[src/rtl/qspi_read_ctrl.sv]
// Quad Output Fast Read (0x6B) sequencer for the SoC QSPI flash port.
// Turns burst-read requests into CS/SCLK/IO activity and a 32-bit word stream.
module qspi_read_ctrl #(
    parameter int unsigned CLK_DIV        = 2,
    parameter int unsigned DUMMY_CYCLES   = 8,
    parameter int unsigned CS_HIGH_CYCLES = 4,
    parameter int unsigned LEN_W          = 8
) (
    input  logic             clk_i,
    input  logic             reset_i,
    input  logic             req_valid_i,
    output logic             req_ready_o,
    input  logic [23:0]      req_addr_i,
    input  logic [LEN_W-1:0] req_len_i,
    output logic             rsp_valid_o,
    input  logic             rsp_ready_i,
    output logic [31:0]      rsp_data_o,
    output logic             rsp_last_o,
    output logic             busy_o,
    output logic             qspi_sclk_o,
    output logic             qspi_cs_no,
    output logic [3:0]       qspi_data_o,
    input  logic [3:0]       qspi_data_i,
    output logic [3:0]       qspi_data_oen
);

    typedef enum logic [2:0] {
        IDLE,
        CS_SETUP,
        CMD,
        ADDR,
        DUMMY,
        DATA,
        CS_HOLD
    } state_t;

    localparam logic [7:0] CMD_QOR   = 8'h6B;
    localparam logic [7:0] DIV_END   = 8'(CLK_DIV - 1);
    localparam logic [5:0] DUMMY_END = 6'(DUMMY_CYCLES - 1);
    localparam int unsigned HOLD_W   = $clog2(CS_HIGH_CYCLES + 1);
    localparam logic [HOLD_W-1:0] HOLD_END = HOLD_W'(CS_HIGH_CYCLES - 1);

    state_t             state_q;
    logic [7:0]         div_q;
    logic [5:0]         bit_q;
    logic [LEN_W-1:0]   words_q;
    logic [31:0]        tx_q;
    logic [31:0]        rx_q;
    logic               pend_q;
    logic               pend_last_q;
    logic [HOLD_W-1:0]  hold_q;
    logic               sclk_q;
    logic               cs_n_q;
    logic [3:0]         dout_q;
    logic [3:0]         oen_q;
    logic               rsp_valid_q;
    logic               rsp_last_q;
    logic [31:0]        rsp_data_q;

    logic div_end;
    logic stall;

    assign div_end = (div_q == DIV_END);
    // A new word may not start while the previous one is still unconsumed.
    assign stall = (state_q == DATA) && !sclk_q && (bit_q == 6'd0)
                && rsp_valid_q && !rsp_ready_i;

    assign req_ready_o   = (state_q == IDLE) && !rsp_valid_q;
    assign busy_o        = (state_q != IDLE);
    assign rsp_valid_o   = rsp_valid_q;
    assign rsp_last_o    = rsp_last_q;
    assign rsp_data_o    = rsp_data_q;
    assign qspi_sclk_o   = sclk_q;
    assign qspi_cs_no    = cs_n_q;
    assign qspi_data_o   = dout_q;
    assign qspi_data_oen = oen_q;

    always_ff @(posedge clk_i) begin
        if (reset_i) begin
            state_q     <= IDLE;
            div_q       <= '0;
            bit_q       <= '0;
            words_q     <= '0;
            tx_q        <= '0;
            rx_q        <= '0;
            pend_q      <= 1'b0;
            pend_last_q <= 1'b0;
            hold_q      <= '0;
            sclk_q      <= 1'b0;
            cs_n_q      <= 1'b1;
            dout_q      <= 4'b0000;
            oen_q       <= 4'b1111;
            rsp_valid_q <= 1'b0;
            rsp_last_q  <= 1'b0;
            rsp_data_q  <= '0;
        end else begin
            if (rsp_valid_q && rsp_ready_i) begin
                rsp_valid_q <= 1'b0;
                rsp_last_q  <= 1'b0;
            end
            if (pend_q) begin
                rsp_valid_q <= 1'b1;
                rsp_data_q  <= rx_q;
                rsp_last_q  <= pend_last_q;
                pend_q      <= 1'b0;
            end
            unique case (state_q)
                IDLE: begin
                    if (req_valid_i && req_ready_o && (req_len_i != '0)) begin
                        state_q <= CS_SETUP;
                        words_q <= req_len_i;
                        tx_q    <= {CMD_QOR, req_addr_i};
                        div_q   <= '0;
                        cs_n_q  <= 1'b0;
                        dout_q  <= {2'b11, 1'b0, CMD_QOR[7]};
                        oen_q   <= 4'b0010;
                    end
                end
                CS_SETUP: begin
                    if (div_end) begin
                        sclk_q  <= 1'b1;
                        div_q   <= '0;
                        bit_q   <= '0;
                        state_q <= CMD;
                    end else begin
                        div_q <= div_q + 8'd1;
                    end
                end
                CMD, ADDR, DUMMY, DATA: begin
                    if (!div_end) begin
                        div_q <= div_q + 8'd1;
                    end else if (!sclk_q) begin
                        if (!stall) begin
                            sclk_q <= 1'b1;
                            div_q  <= '0;
                            if (state_q == DATA) begin
                                // first nibble of each byte is its high half
                                rx_q[{bit_q[2:1], ~bit_q[0], 2'b00} +: 4] <= qspi_data_i;
                                if (bit_q[2:0] == 3'd7) begin
                                    pend_q      <= 1'b1;
                                    pend_last_q <= (words_q == LEN_W'(1));
                                    words_q     <= words_q - LEN_W'(1);
                                end
                            end
                        end
                    end else begin
                        sclk_q <= 1'b0;
                        div_q  <= '0;
                        unique case (state_q)
                            CMD, ADDR: begin
                                tx_q      <= tx_q << 1;
                                dout_q[0] <= tx_q[30];
                                bit_q     <= bit_q + 6'd1;
                                if (bit_q == 6'd7) begin
                                    state_q <= ADDR;
                                end
                                if (bit_q == 6'd31) begin
                                    state_q <= DUMMY;
                                    bit_q   <= '0;
                                    dout_q  <= 4'b0000;
                                    oen_q   <= 4'b1111;
                                end
                            end
                            DUMMY: begin
                                if (bit_q == DUMMY_END) begin
                                    state_q <= DATA;
                                    bit_q   <= '0;
                                end else begin
                                    bit_q <= bit_q + 6'd1;
                                end
                            end
                            DATA: begin
                                if (bit_q[2:0] == 3'd7) begin
                                    bit_q <= '0;
                                    if (words_q == '0) begin
                                        state_q <= CS_HOLD;
                                        hold_q  <= '0;
                                    end
                                end else begin
                                    bit_q <= bit_q + 6'd1;
                                end
                            end
                            default: ;
                        endcase
                    end
                end
                CS_HOLD: begin
                    cs_n_q <= 1'b1;
                    if (cs_n_q) begin
                        if (hold_q == HOLD_END) begin
                            state_q <= IDLE;
                        end else begin
                            hold_q <= hold_q + HOLD_W'(1);
                        end
                    end
                end
                default: state_q <= IDLE;
            endcase
        end
    end

endmodule
[config.mk]
export PLATFORM = asap7
export DESIGN_NAME = qspi_read_ctrl
export DESIGN_NICKNAME = d
export VERILOG_FILES = /design/src/rtl/qspi_read_ctrl.sv
export SDC_FILE = /design/constraint.sdc
export NUM_CORES = 1
export LEC_CHECK = 0
export ABC_AREA = 0
export BUFFER_PORTS_ARGS = -buffer_cell BUFx3_ASAP7_75t_R
export CORE_MARGIN = 1
export CORE_UTILIZATION = 40
export CORNER = TC
export DETAILED_ROUTE_END_ITERATION = 10
export PLACE_DENSITY = 0.61
export SETUP_SLACK_MARGIN = 5.0
export SYNTH_ARGS = -nofsm -noshare
export SYNTH_HDL_FRONTEND = slang
export SYNTH_SLANG_ARGS = --single-unit
[constraint.sdc]
# times in ps, capacitances in fF
create_clock -name clk_i -period 379 [get_ports clk_i]
set_input_delay 18.95 -clock clk_i [delete_from_list [all_inputs] [get_ports clk_i]]
set_output_delay 18.95 -clock clk_i [all_outputs]
set_load 1 [all_outputs]
* Word-level counts from Yosys, hierarchy flattened
Cells that the tools add are included.
Word-level totals: bits in registers 137, input bits 40, output and inout port bits 46, logic and storage cells 169
Cells by class: add/subtract/negate cells 5, equality and inequality tests 32, shift operators 2, multiplexer cells 71, bitwise logic cells 6, reductions and logical operators 36
Operators by type and width (number):
- 31-bit 2-to-1 mux | 4
- 8-bit 2-to-1 mux | 11
- 31-bit case mux with 2 select lines | 1
- 3-bit 2-to-1 mux | 18
- 4-bit 2-to-1 mux | 10
- 6-bit 2-to-1 mux | 6
- 32-bit bitwise mux | 1
- 4-bit by 7-bit variable shift with 32-bit output (first input constant) | 1
- 4-bit by 7-bit indexed part select with 32-bit output | 1
- 2-bit != test (second input constant) | 12
- 8-bit case mux with 3 select lines | 1
- 6-bit case mux with 3 select lines | 1
- 8-bit by 1-bit equality test with 1-bit output (second input constant) | 2
- 4-bit case mux with 2 select lines | 2
- 8-bit case mux with 2 select lines | 1
- 5-bit AND reduction | 3
- 3-bit equality test (second input constant) | 4
- 3-bit case mux with 4 select lines | 1
- 6-bit case mux with 2 select lines | 1
- 6-bit AND reduction | 2
- 11-bit AND reduction | 1
- 2-bit nonzero test | 5
- 3-bit by 2-bit equality test with 1-bit output (second input constant) | 3
- 1-bit 2-to-1 mux | 9
- other kinds (30) | 51

* Logic depth before layout (Yosys ltp)
word-level depth 9, mapped depth 8, mapped depth without buffers 5

* Worst setup path after synthesis
OpenSTA, ideal clock, no wires.
path kind register to register, start point register div_q[1], end point register dout_q[0] (netlist: qspi_data_o[0]), library setup time 18.2 ps, arrival time 268.6 ps, required time 360.8 ps, slack 92.2 ps, cell stages (with the launch flop) 8, clock period less this slack 286.8 ps, cell sequence DFFHQNx1 BUFx6f AND4x2 AND5x2 OA221x2 BUFx6f AND4x1 OA21x2
On the way: longest elaborated chain between the ends 3
Ends and longest elaborated chain:
- from (decl) | RTL line 44 | logic [7:0] div_q;
- from (signal assigned) | RTL line 126 | div_q <= div_q + 8'd1;
- from (signal assigned) | RTL line 131 | div_q <= div_q + 8'd1;
- 8-bit by 1-bit equality test with 1-bit output | RTL line 63 | assign div_end = (div_q == DIV_END);
- 2-bit != test (no line)
- 5-bit AND reduction (no line)
- to (signal assigned) | RTL line 115 | dout_q <= {2'b11, 1'b0, CMD_QOR[7]};
- to (signal assigned) | RTL line 152 | dout_q[0] <= tx_q[30];
- to (decl) | RTL line 54 | logic [3:0] dout_q;
Every way passes these cells. A chain may end at the register's enable or synchronous reset.

* Worst setup path after layout
Same ends and word-level chain as after synthesis.

==> results.tsv <==
metric	value	unit
layout-drive-gt1-share	39.5	%
cp_max_fo	37	
cts_tree	built	
core_area	246	sq um
synth_cells	766	
synth-seq-cells	132	
ant_nets	0	
grt_setup_unrepaired	no	
layout_min_cycle_time	343	ps
avgViaCountPerCell	6.85	
via_count	7108	
m2Wirelength	844	um
vdd_drop_max	4630	uV
power_frac_comb	34.6	%
cp-start-kind	register	
final_max_slew_viol_count	0	
min_path_type	in -> reg	
wl_m4	134	um
finalCritPeriodShare	90.6	%
worst_slew_margin_rel	50.5	%
drtIter0Drc	245	
die-width	17.8	um
root_buffer	BUFx4	
dpl.hpwl	1.28	mm
track_usage	7.50	%
antenna_cells	0	
power_per_cell_area	14400	nW/um^2
numPortBuffers	83	
dieArea	315	sq um
grt_max_degree	50	
fill_cells	1222	
finalHoldViolCount	0	
area_growth	20.8	%
final_cell_mix	DFFHQNx1 (131), INVx1 (101), BUFx3 (93)	
p_int	1.15	mW
endpoint_kind	register	
rows	58	
first_global_vias	6681	
h-tree-depth	4	
worstSetupPathType	reg -> reg	
io_pins	86	
tns	0	ps
hp-start	qspi_data_i[0]	
seq_power_share	34.4	%
p_leak	113	nW
skew	7.72	ps
multi_input_area	51.3	sq um
crit_start	div_q[1]	
drv_cap	0	
syn_area_per_cell	0.130	sq um
cts_resized	0	
syn_nets	806	
firstDrtPassIters	4	
cp.arrival	414	ps
place.gp.congestion	0.543	
clkLatencyLatePin	87	ps
p_sw	0.583	mW
nets	948	
pwr-share-clk	31.0	%
start_util	40.3	%
routed_wl	1.92	mm
ys_types	40	
worst_r2r_startpoint	div_q[1]	
status	completed	
clock_sinks	132	
power_switching_share	33.7	%
cp.required	450	ps
synthesis.area	99.3	sq um
grt-ovfl-total	0	
route.m3.wl	894	um
path_clk_slew	16	ps
synth_seq_area_share	38.8	%
layout.cells.most_common	DFFHQNx1	
fmax	2.91	GHz
fp.dieH	17.8	um
setup_viol	0	
route.detailed.drc	0	
grt_pass1_wl	3.19	mm
total_power	1.73	mW
worst_slew_pin_slew	158	ps
clock_tree.buffer_depth	2	
cts-buffers-inserted	17	
routedWlPerCell	1.85	um
ff_latch_area	38.5	sq um
yosys_warnings	1	
-- cell usage after synthesis, drive strengths merged --
| cell | number | area share [%] |
|---|---|---|
| OR2 | 6 | 0.53 |
| NAND2 | 80 | 7.1 |
| AO32 | 12 | 1.4 |
| AOI221 | 4 | 0.82 |
| OA21 | 26 | 2.7 |
| NOR2 | 31 | 2.7 |
| TIELO | 1 | 0.044 |
| TIEHI | 1 | 0.044 |
| AND3 | 20 | 1.8 |
| BUF | 58 | 4.9 |
| AO221 | 3 | 0.44 |
| OA221 | 1 | 0.23 |
| OA22 | 3 | 0.44 |
| AND4 | 20 | 2.1 |
| AOI21 | 9 | 1.1 |
| AO21 | 33 | 2.9 |
| AO33 | 1 | 0.15 |
| AO22 | 1 | 0.13 |
| INV | 103 | 4.6 |
| AOI211 | 29 | 5.1 |
| OA211 | 67 | 7.9 |
| AND2 | 35 | 3.1 |
| OR3 | 33 | 2.9 |
| OAI21 | 12 | 1.4 |
| XNOR2 | 1 | 0.16 |
| DFFHQN | 132 | 39 |
| OR5 | 6 | 0.70 |
| OR4 | 9 | 0.93 |
| NOR3 | 14 | 2.4 |
| OAI22 | 2 | 0.29 |
| XOR2 | 1 | 0.16 |
| AND5 | 11 | 2.0 |
| AOI22 | 1 | 0.15 |
-- critical path, cell delays in order, from the launching register on --
cell and delay, ps:
DFFHQNx1 78, AND4x2 52, AND5x2 53, OA221x2 71
AND4x1 44, OA21x2 22
-- cells by family after synthesis --
group                     count (synthesis)  synth area share (%)
DFF                                     132                  38.8
AOI/OAI and AO/OA                       204                  25.1
other                                     2                0.0881
buffers and inverters                   161                  9.52
and+or+nand+nor                         265                  26.2
xor gates and xnor gates                  2                 0.323
-- area by class of cell --
type / instances / area share [%]
Clock inverter: 9 / 1.37
Clock buffer: 23 / 4.73
Tap cell: 116 / 2.82
Timing Repair Buffer: 181 / 12.4
Multi-Input combinational cell: 471 / 42.7
Tie cell: 2 / 0.0729
Sequential cell: 132 / 32.1
Inverter: 103 / 3.80
-- worst paths after layout --
check	slack [ps]	end	cells past startpoint
setup / recovery	36	qspi_data_o[0]	5
hold / removal	7	rx_q[24]	4
setup reg to reg	36	qspi_data_o[0]	5
hold reg to reg	57	tx_q[12]	1
-- metrics by stage --
step                cell area [sq um]  hold WS (ps)  setup WS (ps)  util (%)  std cells
detailed placement                107          52.5           40.9      43.3        921
floorplan                        99.3          32.1           92.2         -        766
global route                      120          5.04           25.8      48.7       1037
global placement                  107          52.6           41.2      43.3        921
finish                            120          7.12           35.7      48.7       1037
CTS                               120          6.27           40.7      48.7       1037
-- power groups by stage --
stage	registers (mW)	logic [mW]	clock network [mW]
global placement	0.609	0.580	0
floorplan	0.598	0.544	0
global route	0.598	0.629	0.553
detailed placement	0.608	0.579	0
CTS	0.594	0.597	0.541
finish	0.594	0.598	0.536
-- sequential cells by signal, indices dropped and copies added, names as in the netlist --
signal	count
qspi_cs_no	1
pend_last_q	1
tx_q	31
words_q	8
qspi_data_oen	1
rsp_data_o	32
rsp_last_o	1
bit_q	6
div_q	8
qspi_data_o	2
rx_q	32
pend_q	1
qspi_sclk_o	1
hold_q	3
rsp_valid_o	1
state_q	3
-- layer usage --
| metal | share of wire (%) | global-route usage, % |
|---|---|---|
| M2 | 44 | 18.1 |
| M4 | 7.0 | 2.21 |
| M3 | 47 | 14.3 |
| M6 | 0 | 0 |
| M5 | 2.4 | 2.07 |
| M7 | 0 | 0 |
-- repair_timing --
action                                 in CTS  in global routing
endpoints found under the hold margin      67                  0
setup buffers                               0                  0
hold buffers                               84                  0
No activity file was read; power rests on OpenSTA's default activity.
